File: src/rtl/execute_stage_mc.sv
// rtl/execute_stage_mc.sv - MIPS-style execute stage with iterative MULTU/DIVU and HI/LO
module execute_stage_mc #(
    parameter int WIDTH   = 32,
    parameter int REGBITS = 5
) (
    input  logic               clk,
    input  logic               rst_n,
    input  logic               FlushE,
    input  logic               RegWriteE,
    input  logic               MemtoRegE,
    input  logic               MemWriteE,
    input  logic               ALUSrcE,
    input  logic               RegDstE,
    input  logic [3:0]         ALUControlE,
    input  logic [REGBITS-1:0] RtE,
    input  logic [REGBITS-1:0] RdE,
    input  logic [WIDTH-1:0]   RD1E,
    input  logic [WIDTH-1:0]   RD2E,
    input  logic [WIDTH-1:0]   SignImmE,
    input  logic [WIDTH-1:0]   ResultW,
    input  logic [1:0]         ForwardAE,
    input  logic [1:0]         ForwardBE,
    output logic [REGBITS-1:0] WriteRegE,
    output logic               BusyE,
    output logic               RegWriteM,
    output logic               MemtoRegM,
    output logic               MemWriteM,
    output logic [WIDTH-1:0]   ALUOutM,
    output logic [WIDTH-1:0]   WriteDataM,
    output logic [REGBITS-1:0] WriteRegM
);
    localparam int CW = $clog2(WIDTH + 1);

    typedef enum logic [1:0] {IDLE, RUN, DONE} state_t;
    state_t state, stateNext;

    logic [CW-1:0]    count;
    logic [WIDTH-1:0] hiReg, loReg, accHi, accLo, operand;
    logic             opDiv;
    logic [WIDTH-1:0] srcA, srcB, writeDataE, aluOutE, stepHi, stepLo;
    logic [WIDTH:0]   mulSum, divShift, divTrial;
    logic             isMulDiv, issue, lastStep;

    always_comb begin
        case (ForwardAE)
            2'b01:   srcA = ResultW;
            2'b10:   srcA = ALUOutM;
            default: srcA = RD1E;
        endcase
        case (ForwardBE)
            2'b01:   writeDataE = ResultW;
            2'b10:   writeDataE = ALUOutM;
            default: writeDataE = RD2E;
        endcase
    end

    assign srcB      = ALUSrcE ? SignImmE : writeDataE;
    assign WriteRegE = RegDstE ? RdE : RtE;

    always_comb begin
        case (ALUControlE)
            4'b0000: aluOutE = srcA & srcB;
            4'b0001: aluOutE = srcA | srcB;
            4'b0010: aluOutE = srcA + srcB;
            4'b0011: aluOutE = srcA ^ srcB;
            4'b0100: aluOutE = ~(srcA | srcB);
            4'b0101: aluOutE = {{(WIDTH-1){1'b0}}, srcA < srcB};
            4'b0110: aluOutE = srcA - srcB;
            4'b0111: aluOutE = {{(WIDTH-1){1'b0}}, $signed(srcA) < $signed(srcB)};
            4'b1010: aluOutE = hiReg;
            4'b1011: aluOutE = loReg;
            default: aluOutE = '0;
        endcase
    end

    assign isMulDiv = (ALUControlE == 4'b1000) || (ALUControlE == 4'b1001);
    assign issue    = (state == IDLE) && isMulDiv && !FlushE;
    assign lastStep = (state == RUN) && (count == CW'(1));
    assign BusyE    = rst_n && (issue || ((state == RUN) && !FlushE));

    // One shift-add (multiply) or restoring subtract (divide) step on {accHi, accLo}
    always_comb begin
        mulSum   = {1'b0, accHi} + (accLo[0] ? {1'b0, operand} : '0);
        divShift = {accHi, accLo[WIDTH-1]};
        divTrial = divShift - {1'b0, operand};
        stepHi   = mulSum[WIDTH:1];
        stepLo   = {mulSum[0], accLo[WIDTH-1:1]};
        if (opDiv) begin
            if (!divTrial[WIDTH]) begin
                stepHi = divTrial[WIDTH-1:0];
                stepLo = {accLo[WIDTH-2:0], 1'b1};
            end else begin
                stepHi = divShift[WIDTH-1:0];
                stepLo = {accLo[WIDTH-2:0], 1'b0};
            end
        end
    end

    always_comb begin
        stateNext = state;
        if (FlushE) begin
            stateNext = IDLE;
        end else begin
            case (state)
                IDLE:    if (isMulDiv) stateNext = RUN;
                RUN:     if (count == CW'(1)) stateNext = DONE;
                DONE:    stateNext = IDLE;
                default: stateNext = IDLE;
            endcase
        end
    end

    always_ff @(posedge clk) begin
        if (!rst_n) state <= IDLE;
        else        state <= stateNext;
    end

    always_ff @(posedge clk) begin
        if (!rst_n) begin
            count   <= '0;
            hiReg   <= '0;
            loReg   <= '0;
            accHi   <= '0;
            accLo   <= '0;
            operand <= '0;
            opDiv   <= 1'b0;
        end else if (issue) begin
            count <= CW'(WIDTH);
            opDiv <= ALUControlE[0];
            accHi <= '0;
            // Divide shifts the dividend out of accLo; multiply shifts the multiplier out
            if (ALUControlE[0]) begin
                accLo   <= srcA;
                operand <= srcB;
            end else begin
                accLo   <= srcB;
                operand <= srcA;
            end
        end else if ((state == RUN) && !FlushE) begin
            count <= count - CW'(1);
            accHi <= stepHi;
            accLo <= stepLo;
            if (lastStep) begin
                hiReg <= stepHi;
                loReg <= stepLo;
            end
        end
    end

    always_ff @(posedge clk) begin
        if (!rst_n) begin
            RegWriteM  <= 1'b0;
            MemtoRegM  <= 1'b0;
            MemWriteM  <= 1'b0;
            ALUOutM    <= '0;
            WriteDataM <= '0;
            WriteRegM  <= '0;
        end else begin
            ALUOutM    <= aluOutE;
            WriteDataM <= writeDataE;
            WriteRegM  <= WriteRegE;
            if (FlushE || BusyE) begin
                RegWriteM <= 1'b0;
                MemtoRegM <= 1'b0;
                MemWriteM <= 1'b0;
            end else begin
                RegWriteM <= RegWriteE;
                MemtoRegM <= MemtoRegE;
                MemWriteM <= MemWriteE;
            end
        end
    end
endmodule

File: config.mk
export PLATFORM = asap7
export DESIGN_NAME = execute_stage_mc
export DESIGN_NICKNAME = d
export VERILOG_FILES = /design/src/rtl/execute_stage_mc.sv
export SDC_FILE = /design/constraint.sdc
export NUM_CORES = 1
export LEC_CHECK = 0
export BUFFER_PORTS_ARGS = -buffer_cell BUFx2_ASAP7_75t_R
export CAP_MARGIN = 40
export CORE_MARGIN = 2
export CORE_UTILIZATION = 56
export CORNER = BC
export DETAILED_ROUTE_END_ITERATION = 10
export PLACE_DENSITY = 0.8
export SYNTH_ARGS = -nofsm -noshare
export SYNTH_HDL_FRONTEND = slang
export SYNTH_SLANG_ARGS = --single-unit
File: constraint.sdc
# times in ps, capacitances in fF
create_clock -name clk -period 430 [get_ports clk]
set_input_delay 21.5 -clock clk [delete_from_list [all_inputs] [get_ports clk]]
set_output_delay 21.5 -clock clk [all_outputs]
set_load 2 [all_outputs]
==> results of run 1 <==
-- routing by layer --
layer  vias up  global-route usage, %  part of all wire [%]
M7           -                      0                     0
M6           0                      0                 0.064
M2       18400                   31.3                    35
M1       12500                      -                     -
M5           8                   1.71                   2.1
M3        2922                   25.8                    46
M4         215                   5.36                    16
-- area by class of cell --
cell class	count	area, um2
multi-input combinational	2688	299
fill	3630	279
sequential	241	70.3
timing repair buffer	417	32.6
inverter	229	10.2
tap	246	7.17
clock buffer	16	4.49
clock inverter	10	2.62
-- power breakdown --
group / leakage, nW / internal (mW) / total, mW / switching [mW]
registers: 39.5 / 0.887 / 0.916 / 0.0295
clock network: 5.69 / 0.322 / 0.695 / 0.373
logic: 251 / 0.695 / 1.45 / 0.753
total: 296 / 1.90 / 3.06 / 1.16
-- registers in the layout, summed over array words and instances (netlist names), 6 cells and up --
register    cells
accHi          32
WriteDataM     32
operand        32
accLo          32
hiReg          32
ALUOutM        32
count           6
loReg          32
-- cells in the mapped netlist, types with 2 or more instances --
| master | number | share of area, % |
|---|---|---|
| XOR2x2 | 19 | 0.76 |
| OA31x2 | 33 | 1.8 |
| AO21x2 | 2 | 0.051 |
| FAx1 | 4 | 0.20 |
| OA22x2 | 19 | 0.69 |
| AND2x2 | 347 | 7.6 |
| NOR2x1 | 126 | 2.8 |
| OAI21x1 | 67 | 2.0 |
| AND5x1 | 3 | 0.087 |
| INVx1 | 224 | 2.4 |
| OAI22x1 | 20 | 0.73 |
| AOI21x1 | 64 | 1.9 |
| OR3x1 | 128 | 2.8 |
| MAJx2 | 107 | 3.5 |
| AO211x2 | 26 | 1.5 |
| OR2x2 | 84 | 1.8 |
| OR4x1 | 25 | 0.64 |
| AOI221x1 | 7 | 0.36 |
| NOR3x1 | 16 | 0.64 |
| AO32x1 | 27 | 0.79 |
| AO21x1 | 242 | 5.3 |
| AOI22x1 | 6 | 0.22 |
| AO31x2 | 34 | 2.0 |
| BUFx2 | 235 | 4.3 |
| AOI211x1 | 55 | 2.4 |
| AND3x1 | 119 | 2.6 |
| BUFx12f | 3 | 0.20 |
| AO22x1 | 15 | 0.49 |
| AO222x2 | 2 | 0.087 |
| INVx2 | 3 | 0.044 |
| XNOR2x2 | 163 | 6.5 |
| OA222x2 | 26 | 1.1 |
| OA221x2 | 2 | 0.12 |
| NAND2x1 | 367 | 8.0 |
| AND4x1 | 45 | 1.1 |
| AND2x4 | 3 | 0.11 |
| OA21x2 | 184 | 4.7 |
| OA211x2 | 227 | 6.6 |
| NAND3x1 | 15 | 0.60 |
| BUFx3 | 17 | 0.37 |
| AO221x1 | 53 | 1.9 |
| OR3x2 | 2 | 0.051 |
| DFFHQNx1 | 241 | 18 |
| BUFx6f | 6 | 0.22 |
-- path summary, 6_finish.rpt --
check,endpoint,slack [ps],depth (start not counted)
worst max-delay path,hiReg[4]$_SDFFE_PN0P_,41,15
worst min-delay path,WriteDataM[3]$_SDFF_PN0_,4,4
worst max register to register,hiReg[4]$_SDFFE_PN0P_,41,15
worst min register to register,operand[0]$_SDFFE_PN0P_,48,1
-- stage by stage --
stage | cell area (um2) | total power [mW]
after floorplan | 400 | 2.16
after global placement | 411 | 2.33
after detailed placement | 411 | 2.34
after CTS | 427 | 3.04
after global routing | 427 | 3.12
final | 427 | 3.06
-- cell families after synthesis --
kind of cell | after synthesis
xor gates and xnor gates | 183
DFF | 241
adders and majority gates | 111
buffers and inverters | 491
and+or+nand+nor | 1282
AOI/OAI and AO/OA | 1112
-- worst register-to-register path, stage delays in order, from the launching register on --
cell	delay, ps
DFFHQNx1	47
INVx1	19
AND2x2	20
FAx1	20
MAJx2	27
MAJx2	23
AO21x1	24
AO221x1	27
OR2x2	22
AO31x2	17
XNOR2x2	24
BUFx3	27
AND2x2	27
XNOR2x2	24
AO21x1	18
OA211x2	24
==> run_results.csv, run 1 <==
group,metric,value,unit
timing,period_minus_slack,389,ps
synth,ys_seq_area_share,17.6,%
worst_setup_path,crit_buf_inv,2,
detailed_routing,wl_m4,1.80,mm
timing,fin_tns_setup,0,ps
layout,drive_gt1_share,48.3,%
placement,preCtsSetupSlack,31.8,ps
synth,syn_area,400,um2
cts,cts_resized,0,
layout,antennaDiodeCount,0,
global_route,first_global_vias,28900,
detailed_routing,wirelength,10.9,mm
die,core_area,706,um2
cts,path_clk_slew,16,ps
timing,worstMarginPinSlew,188,ps
detailed_routing,drtIter0Drc,1010,
layout,fin_util,60.5,%
synth,synth_cells,3420,
worst_setup_path,worstPathCellList,"INVx1, AND2x2, FAx1, MAJx2, MAJx2, AO21x1, AO221x1, OR2x2, AO31x2, XNOR2x2, BUFx3, AND2x2, XNOR2x2, AO21x1, OA211x2",
placement,port_buffers,231,
placement,place_congestion,0.632,
detailed_routing,m3_length,5.04,mm
global_route,grt_max_degree,91,
placement,place_inst,3709,
cts,numCtsBuffers,15,
die,die_x,30.7,um
synth,synthXorXnorAreaFrac,7.34,%
timing,fin_crit_sh,90.5,%
layout,area_growth_syn_to_layout,6.66,%
cts,cts_max_level,1,
worst_setup_path,critical_path_class,"reg -> reg",
power,p_leak,296,nW
cts,cts_num_sinks,241,
die,io_pins,232,
synth,synth_cell_types,51,
detailed_routing,drc_errors,0,
cts,clkLatencyLatePin,70,ps
worst_hold_path,min_path_type,"in -> reg",
detailed_routing,firstDrtPassIters,4,
layout,nNetsFinal,3750,
timing,finalMaxSlewViolations,0,
synth,yosysWarnings,1,
timing,max_slew_margin,41.2,%
worst_setup_path,cp-start-kind,"flop",
detailed_routing,routedWlPerCell,2.84,um
timing,skew,8.84,ps
global_route,grt_usage,13.2,%
cts,cts_tree,"done",
die,die-area,944,um2
power,vdd_ir_drop_max,0.00466,V
synth,synth_compound_area_share,34.8,%
timing,rsz0062_at_grt,"false",
power,power_density,7170,mW/mm2
job,cap_violations,0,
layout,final_common_cell,"NAND2x1",
worst_setup_path,critical_path_arrival,454,ps
cts,hold_buffers,111,
detailed_routing,viasPerCell,8.83,
synth,synthSimpleGateAreaFrac,29.0,%
cts,cts.path.max_buffers,3,
worst_setup_path,required,495,ps
worst_hold_path,hold_path.startpoint,"RD2E[3]",
timing,max_freq,2570,MHz
timing,finalSetupViolations,0,
die,die_y,30.7,um
layout,fin_cells,3847,
detailed_routing,wl_m2,3.85,mm
synth,synth_seq_cells,241,
timing,whs,3.61,ps
worst_setup_path,critPathMaxFanout,19,
cts,post-cts-setup-buffer-count,0,
die,initial_core_util,56.7,%
placement,hpwlAfterDp,8.40,mm
timing,hold_viol,0,
worst_setup_path,cpLargestDelayFamily,"compound AO/OA/AOI/OAI gates",
global_route,grt_first_pass_wirelength,16.2,mm
detailed_routing,via_count,34000,
synth,synth_nets,3578,
worst_setup_path,max_stage_delay,47,ps
synth,synthArstFlopShare,0,%
synth,syn-mean-instance-area,0.117,um2
global_route,overflow,0,
worst_setup_path,startpoint,"operand[0]$_SDFFE_PN0P_",
synth,synth_comb_area_leader,"compound AO/OA/AOI/OAI gates",
worst_setup_path,critPathCaptureType,"flop",
synth,synthAdderAreaFrac,3.71,%
worst_setup_path,cpMaxStageDelayCell,"DFFHQNx1",
synth,synth_top_flop_cell,"DFFHQNx1",
detailed_routing,ant_nets,0,
die,num_rows,98,
layout,layout_common_cells,"366 x NAND2x1, 347 x AND2x2, 343 x BUFx2, 242 x AO21x1, 239 x DFFHQNx1",
timing,worst_slack,40.7,ps
outcome,status,"finished, final reports clean",
cts,root_buffer,"BUFx8",
worst_setup_path,r2r-start,"operand[0]$_SDFFE_PN0P_",
Note: power is estimated with default switching activity, not from simulation.
==> inputs of run 2 (changes only) <==
--- a/config.mk
+++ b/config.mk
@@ -7,11 +7,12 @@
 export LEC_CHECK = 0
 export BUFFER_PORTS_ARGS = -buffer_cell BUFx2_ASAP7_75t_R
 export CAP_MARGIN = 40
-export CORE_MARGIN = 2
-export CORE_UTILIZATION = 56
+export CORE_MARGIN = 1
+export CORE_UTILIZATION = 57
 export CORNER = BC
+export CTS_BUF_LIST = BUFx4_ASAP7_75t_R
 export DETAILED_ROUTE_END_ITERATION = 10
-export PLACE_DENSITY = 0.8
+export PLACE_DENSITY = 0.81
 export SYNTH_ARGS = -nofsm -noshare
 export SYNTH_HDL_FRONTEND = slang
 export SYNTH_SLANG_ARGS = --single-unit
==> run 2 against run 1 <==
- hold slack better by 0.91 ps
- largest power group unchanged
- total power up 0.95%
- sequential power about the same
- clock power about the same
- sequential cell count unchanged
- routed wire length up 0.35%
- global-route usage up 2.5 points
- highest routed layer is now M7
- non-clock buffer count up 82
==> run_results.csv, run 2 (same netlist as run 1, synthesis figures left out) <==
group,metric,value,unit
placement,hpwlAfterDp,8.14,mm
global_route,overflow,0,
worst_setup_path,required,497,ps
placement,port_buffers,231,
placement,placed_area,412,um2
cts,path_clk_slew,14,ps
worst_setup_path,startpoint,"operand[0]$_SDFFE_PN0P_",
worst_setup_path,critical_path_class,"reg -> reg",
die,die-area,812,um2
die,io_pins,232,
detailed_routing,ant_nets,0,
worst_setup_path,rrSetupSlack,26,ps
detailed_routing,viasPerCell,8.72,
cts,root_buffer,"BUFx4",
worst_setup_path,cp-start-kind,"flop",
timing,rsz0062_at_grt,"false",
layout,seqCellArea,70.3,um2
cts,numCtsBuffers,43,
power,p_leak,300,nW
timing,worst_slack,26.0,ps
placement,place_inst,3718,
worst_setup_path,crit_end,"hiReg[27]$_SDFFE_PN0P_",
cts,hold_buffers,182,
detailed_routing,routedWlPerCell,2.76,um
layout,fillers,3414,
timing,fin_crit_sh,94.0,%
global_route,first_global_vias,29900,
global_route,grt_max_degree,91,
detailed_routing,m3_length,5.10,mm
layout,antennaDiodeCount,0,
timing,period_minus_slack,404,ps
layout,final_common_cell,"BUFx2",
cts,post-cts-setup-buffer-count,0,
layout,fin_util,62.4,%
detailed_routing,drc_errors,0,
worst_setup_path,critPathMaxFanout,15,
worst_setup_path,r2r.worst_path.cells,15,
layout,nNetsFinal,3860,
cts,cts.path.max_buffers,3,
timing,max_freq,2480,MHz
layout,design_area,433,um2
die,die_y,28.5,um
timing,max_slew_margin,45.1,%
timing,skew,7.28,ps
worst_setup_path,r2r-end,"hiReg[27]$_SDFFE_PN0P_",
placement,preCtsSetupSlack,30.0,ps
worst_hold_path,min_path_type,"in -> reg",
timing,hold_viol,0,
layout,area_growth_syn_to_layout,8.17,%
outcome,status,"finished, final reports clean",
worst_setup_path,critical_path_arrival,471,ps
die,die_x,28.5,um
layout,multi_input_area,299,um2
detailed_routing,drtIter0Drc,1021,
cts,cts_resized,0,
die,initial_core_util,57.7,%
timing,worstMarginPinSlew,176,ps
layout,fin_cells,3978,
detailed_routing,wl_m4,1.77,mm
cts,clkLatencyLatePin,79,ps
timing,fin_tns_setup,0,ps
cts,cts_num_sinks,241,
timing,whs,4.52,ps
detailed_routing,firstDrtPassIters,4,
worst_setup_path,critPathCaptureType,"flop",
global_route,grt_first_pass_wirelength,16.4,mm
global_route,grt_usage,15.7,%
cts,cts_tree,"done",
layout,drive_gt1_share,50.1,%
power,total_power,3.09,mW
job,cap_violations,0,
die,core_area,693,um2
power,power_density,7140,mW/mm2
die,num_rows,97,
timing,finalMaxSlewViolations,0,
detailed_routing,wirelength,11.0,mm
worst_setup_path,r2r-start,"operand[0]$_SDFFE_PN0P_",
detailed_routing,via_count,34700,
placement,place_congestion,0.632,
layout,layout_common_cells,"413 x BUFx2, 366 x NAND2x1, 347 x AND2x2, 242 x AO21x1, 239 x DFFHQNx1",
timing,finalSetupViolations,0,
cts,cts_max_level,2,
detailed_routing,wl_m2,3.81,mm
power,vdd_ir_drop_max,0.00247,V
## run 2: worst max-delay path: stages (launching register included)
cell and delay (ps):
DFFHQNx1 46, INVx1 19, AND2x2 20, FAx1 19, MAJx2 26, MAJx2 23
AO21x1 24, AO221x1 25, OR2x2 21, AO31x2 17, XNOR2x2 37, BUFx3 30
AND2x2 18, XNOR2x2 28, OAI21x1 10, OA211x2 23
## run 2: area by class of cell
cell class | count | share of cell area, %
sequential | 241 | 16.2
timing repair buffer | 499 | 8.94
clock inverter | 20 | 0.283
tap | 243 | 1.64
multi-input combinational | 2688 | 69.2
inverter | 229 | 2.36
clock buffer | 58 | 1.37
## run 2: worst min-delay path by stage
stage,from,to,depth (start not counted)
final,SignImmE[1],operand[1]$_SDFFE_PN0P_,5
after global routing,ALUControlE[2],ALUOutM[0]$_SDFF_PN0_,5
after CTS,ResultW[26],WriteDataM[26]$_SDFF_PN0_,6
after detailed placement,RegWriteE,RegWriteM$_SDFF_PP0_,2
after global placement,RegWriteE,RegWriteM$_SDFF_PP0_,2
after floorplan,MemWriteE,MemWriteM$_SDFF_PP0_,1
## run 2: where the power goes
group          leakage (nW)  internal, mW  switching [mW]
registers              39.5         0.888          0.0269
logic                   256         0.711           0.764
clock network          5.13         0.333           0.365
total                   300          1.93            1.16
## run 2: per-layer routing
metal,share of wire (%),global-route usage [%],vias up
M7,0.036,0.0556,-
M6,0.0091,0.0154,2
M5,2.6,2.69,4
M4,16,5.38,273
M3,47,30.7,3199
M2,35,37.9,18500
M1,-,-,12700
==> inputs of run 3 (changes only) <==
--- a/config.mk
+++ b/config.mk
@@ -8,11 +8,10 @@
 export BUFFER_PORTS_ARGS = -buffer_cell BUFx2_ASAP7_75t_R
 export CAP_MARGIN = 40
 export CORE_MARGIN = 1
-export CORE_UTILIZATION = 57
+export CORE_UTILIZATION = 50
 export CORNER = BC
-export CTS_BUF_LIST = BUFx4_ASAP7_75t_R
 export DETAILED_ROUTE_END_ITERATION = 10
-export PLACE_DENSITY = 0.81
+export PLACE_DENSITY = 0.73
 export SYNTH_ARGS = -nofsm -noshare
 export SYNTH_HDL_FRONTEND = slang
 export SYNTH_SLANG_ARGS = --single-unit
==> run 3 against run 2 <==
- global-route usage fell by 2.3 points
- count of clock-buffer cells in the layout fell by 38
- total power rose by 0.46%
- via count fell by 3.2%
- design area fell by 0.91%
- sequential share of layout area rose by 0.15 points
- routed wire length fell by 1.3%
- maximum frequency rose by 1.7%
- core utilization fell by 8.4 points
- hold slack got worse by 4.0 ps
- critical path type unchanged
==> run_results.csv, run 3 (same netlist as run 1, synthesis figures left out) <==
group,metric,value,unit
worst_setup_path,required,489,ps
worst_hold_path,worstHoldPathCells,4,
global_route,grt_max_degree,124,
detailed_routing,firstDrtPassIters,5,
placement,placed_area,414,um2
detailed_routing,ant_nets,0,
die,core_area,793,um2
cts,path_clk_slew,21,ps
worst_setup_path,r2r-start,"operand[0]$_SDFFE_PN0P_",
worst_setup_path,critPathCaptureType,"flop",
power,vdd_ir_drop_max,0.00364,V
timing,max_freq,2520,MHz
die,io_pins,232,
worst_setup_path,critPathMaxFanout,14,
worst_setup_path,cp-start-kind,"flop",
layout,antennaDiodeCount,0,
timing,skew,9.91,ps
power,power_density,7240,mW/mm2
worst_hold_path,hold_path.startpoint,"RD2E[19]",
global_route,overflow,0,
cts,root_buffer,"BUFx8",
cts,numCtsBuffers,15,
detailed_routing,via_count,33600,
worst_setup_path,r2r-end,"hiReg[27]$_SDFFE_PN0P_",
worst_setup_path,max_stage_delay,47,ps
cts,cts.path.max_buffers,3,
detailed_routing,routedWlPerCell,2.80,um
layout,layout_common_cells,"366 x NAND2x1, 347 x AND2x2, 340 x BUFx2, 242 x AO21x1, 239 x DFFHQNx1",
detailed_routing,wirelength,10.8,mm
worst_setup_path,critical_path_class,"reg -> reg",
layout,drive_gt1_share,48.4,%
die,num_rows,104,
worst_setup_path,worstPathCellList,"INVx1, AND2x2, FAx1, MAJx2, MAJx2, AO21x1, AO221x1, OR2x2, AO31x2, XNOR2x2, BUFx3, AND2x2, XNOR2x2, OAI21x1, OA211x2",
die,die_y,30.3,um
job,cap_violations,0,
die,die-area,917,um2
die,die_x,30.3,um
power,p_leak,301,nW
worst_setup_path,cpMaxStageDelayCell,"DFFHQNx1",
detailed_routing,drc_errors,0,
detailed_routing,drtIter0Drc,913,
layout,fin_util,54.1,%
timing,period_minus_slack,397,ps
layout,area_growth_syn_to_layout,7.18,%
cts,cts_num_sinks,241,
layout,design_area,429,um2
placement,place_congestion,0.622,
cts,cts_tree,"done",
layout,nNetsFinal,3758,
worst_hold_path,whs_endpoint,"WriteDataM[19]$_SDFF_PN0_",
worst_setup_path,rrSetupSlack,33,ps
global_route,grt_first_pass_wirelength,16.0,mm
detailed_routing,viasPerCell,8.67,
global_route,grt_usage,13.5,%
cts,clkLatencyLatePin,70,ps
worst_setup_path,critical_path_arrival,456,ps
global_route,first_global_vias,28300,
timing,hold_viol,0,
cts,cts_max_level,1,
timing,fin_tns_setup,0,ps
outcome,status,"finished, final reports clean",
worst_setup_path,r2r.worst_path.cells,15,
layout,fillers,4161,
timing,rsz0062_at_grt,"false",
die,initial_core_util,50.4,%
timing,max_slew_margin,40.6,%
placement,hpwlAfterDp,8.31,mm
worst_hold_path,min_path_type,"in -> reg",
timing,finalSetupViolations,0,
timing,fin_crit_sh,92.4,%
timing,worstMarginPinSlew,190,ps
layout,final_common_cell,"NAND2x1",
cts,cts_resized,0,
placement,port_buffers,231,
timing,finalMaxSlewViolations,0,
## run 3: cell types whose count changed in the layout (fill, tap and decap cells not counted), sizes merged
cell	delta
BUF	-112
CKINVDC	+3
INV	-17
## run 3: final cells by class
class	instances	area, um2	area share (%)
multi-input combinational	2688	299	69.8
sequential	241	70.3	16.4
timing repair buffer	425	34.4	8.02
inverter	229	10.2	2.38
tap	261	7.61	1.77
clock buffer	20	5.58	1.30
clock inverter	6	1.39	0.323
## run 3: per-stage QoR
step / hold WS [ps] / total power [mW] / std cells / setup slack [ps]
6_report: 0.508 / 3.10 / 3870 / 32.9
5_1_grt: 0.732 / 3.17 / 3870 / 20.2
4_1_cts: 0.286 / 3.08 / 3869 / 36.1
3_5_place_dp: 33.8 / 2.35 / 3735 / 29.1
3_3_place_gp: 33.7 / 2.34 / 3731 / 32.7
2_1_floorplan: 21.6 / 2.16 / 3420 / 0.764
## run 3: power breakdown
group / total, mW / switching [mW] / internal (mW)
logic: 1.45 / 0.753 / 0.699
clock network: 0.738 / 0.354 / 0.383
registers: 0.914 / 0.0274 / 0.886
## run 3: timing repair
item | in CTS | in global routing
setup buffers | 0 | 0
endpoints found under the hold margin | 42 | 0
hold buffers | 108 | 0
setup endpoints to repair | 0 | 0
## run 3: per-layer routing
layer	wire length, um	GRT usage, %	vias up
M1	-	-	12500
M7	0	0	-
M5	198	1.73	2
M3	5070	26.5	2647
M2	4180	33.8	18300
M6	0	0	0
M4	1390	3.24	186
## run 3: critical path, delay by kind of cell (launching register included)
| kind | cells | cell delay, ps |
|---|---|---|
| buffers and inverters | 2 | 49 |
| and+or+nand+nor | 3 | 60 |
| xor gates and xnor gates | 2 | 60 |
| adders and majority gates | 3 | 68 |
| AOI/OAI and AO/OA | 5 | 99 |
| DFF | 1 | 47 |
## run 3: worst max path at each step
stage / startpoint / to / slack [ps] / cells after the start
3_3_place_gp: ForwardAE[1] / ALUOutM[22]$_SDFF_PN0_ / 33 / 14
6_report: operand[0]$_SDFFE_PN0P_ / hiReg[27]$_SDFFE_PN0P_ / 33 / 15
3_5_place_dp: ForwardAE[1] / ALUOutM[22]$_SDFF_PN0_ / 29 / 14
4_1_cts: operand[0]$_SDFFE_PN0P_ / hiReg[20]$_SDFFE_PN0P_ / 36 / 15
5_1_grt: operand[0]$_SDFFE_PN0P_ / hiReg[27]$_SDFFE_PN0P_ / 20 / 15
2_1_floorplan: accLo[0]$_SDFFE_PN0P_ / accHi[29]$_SDFFE_PP0P_ / 0.8 / 19
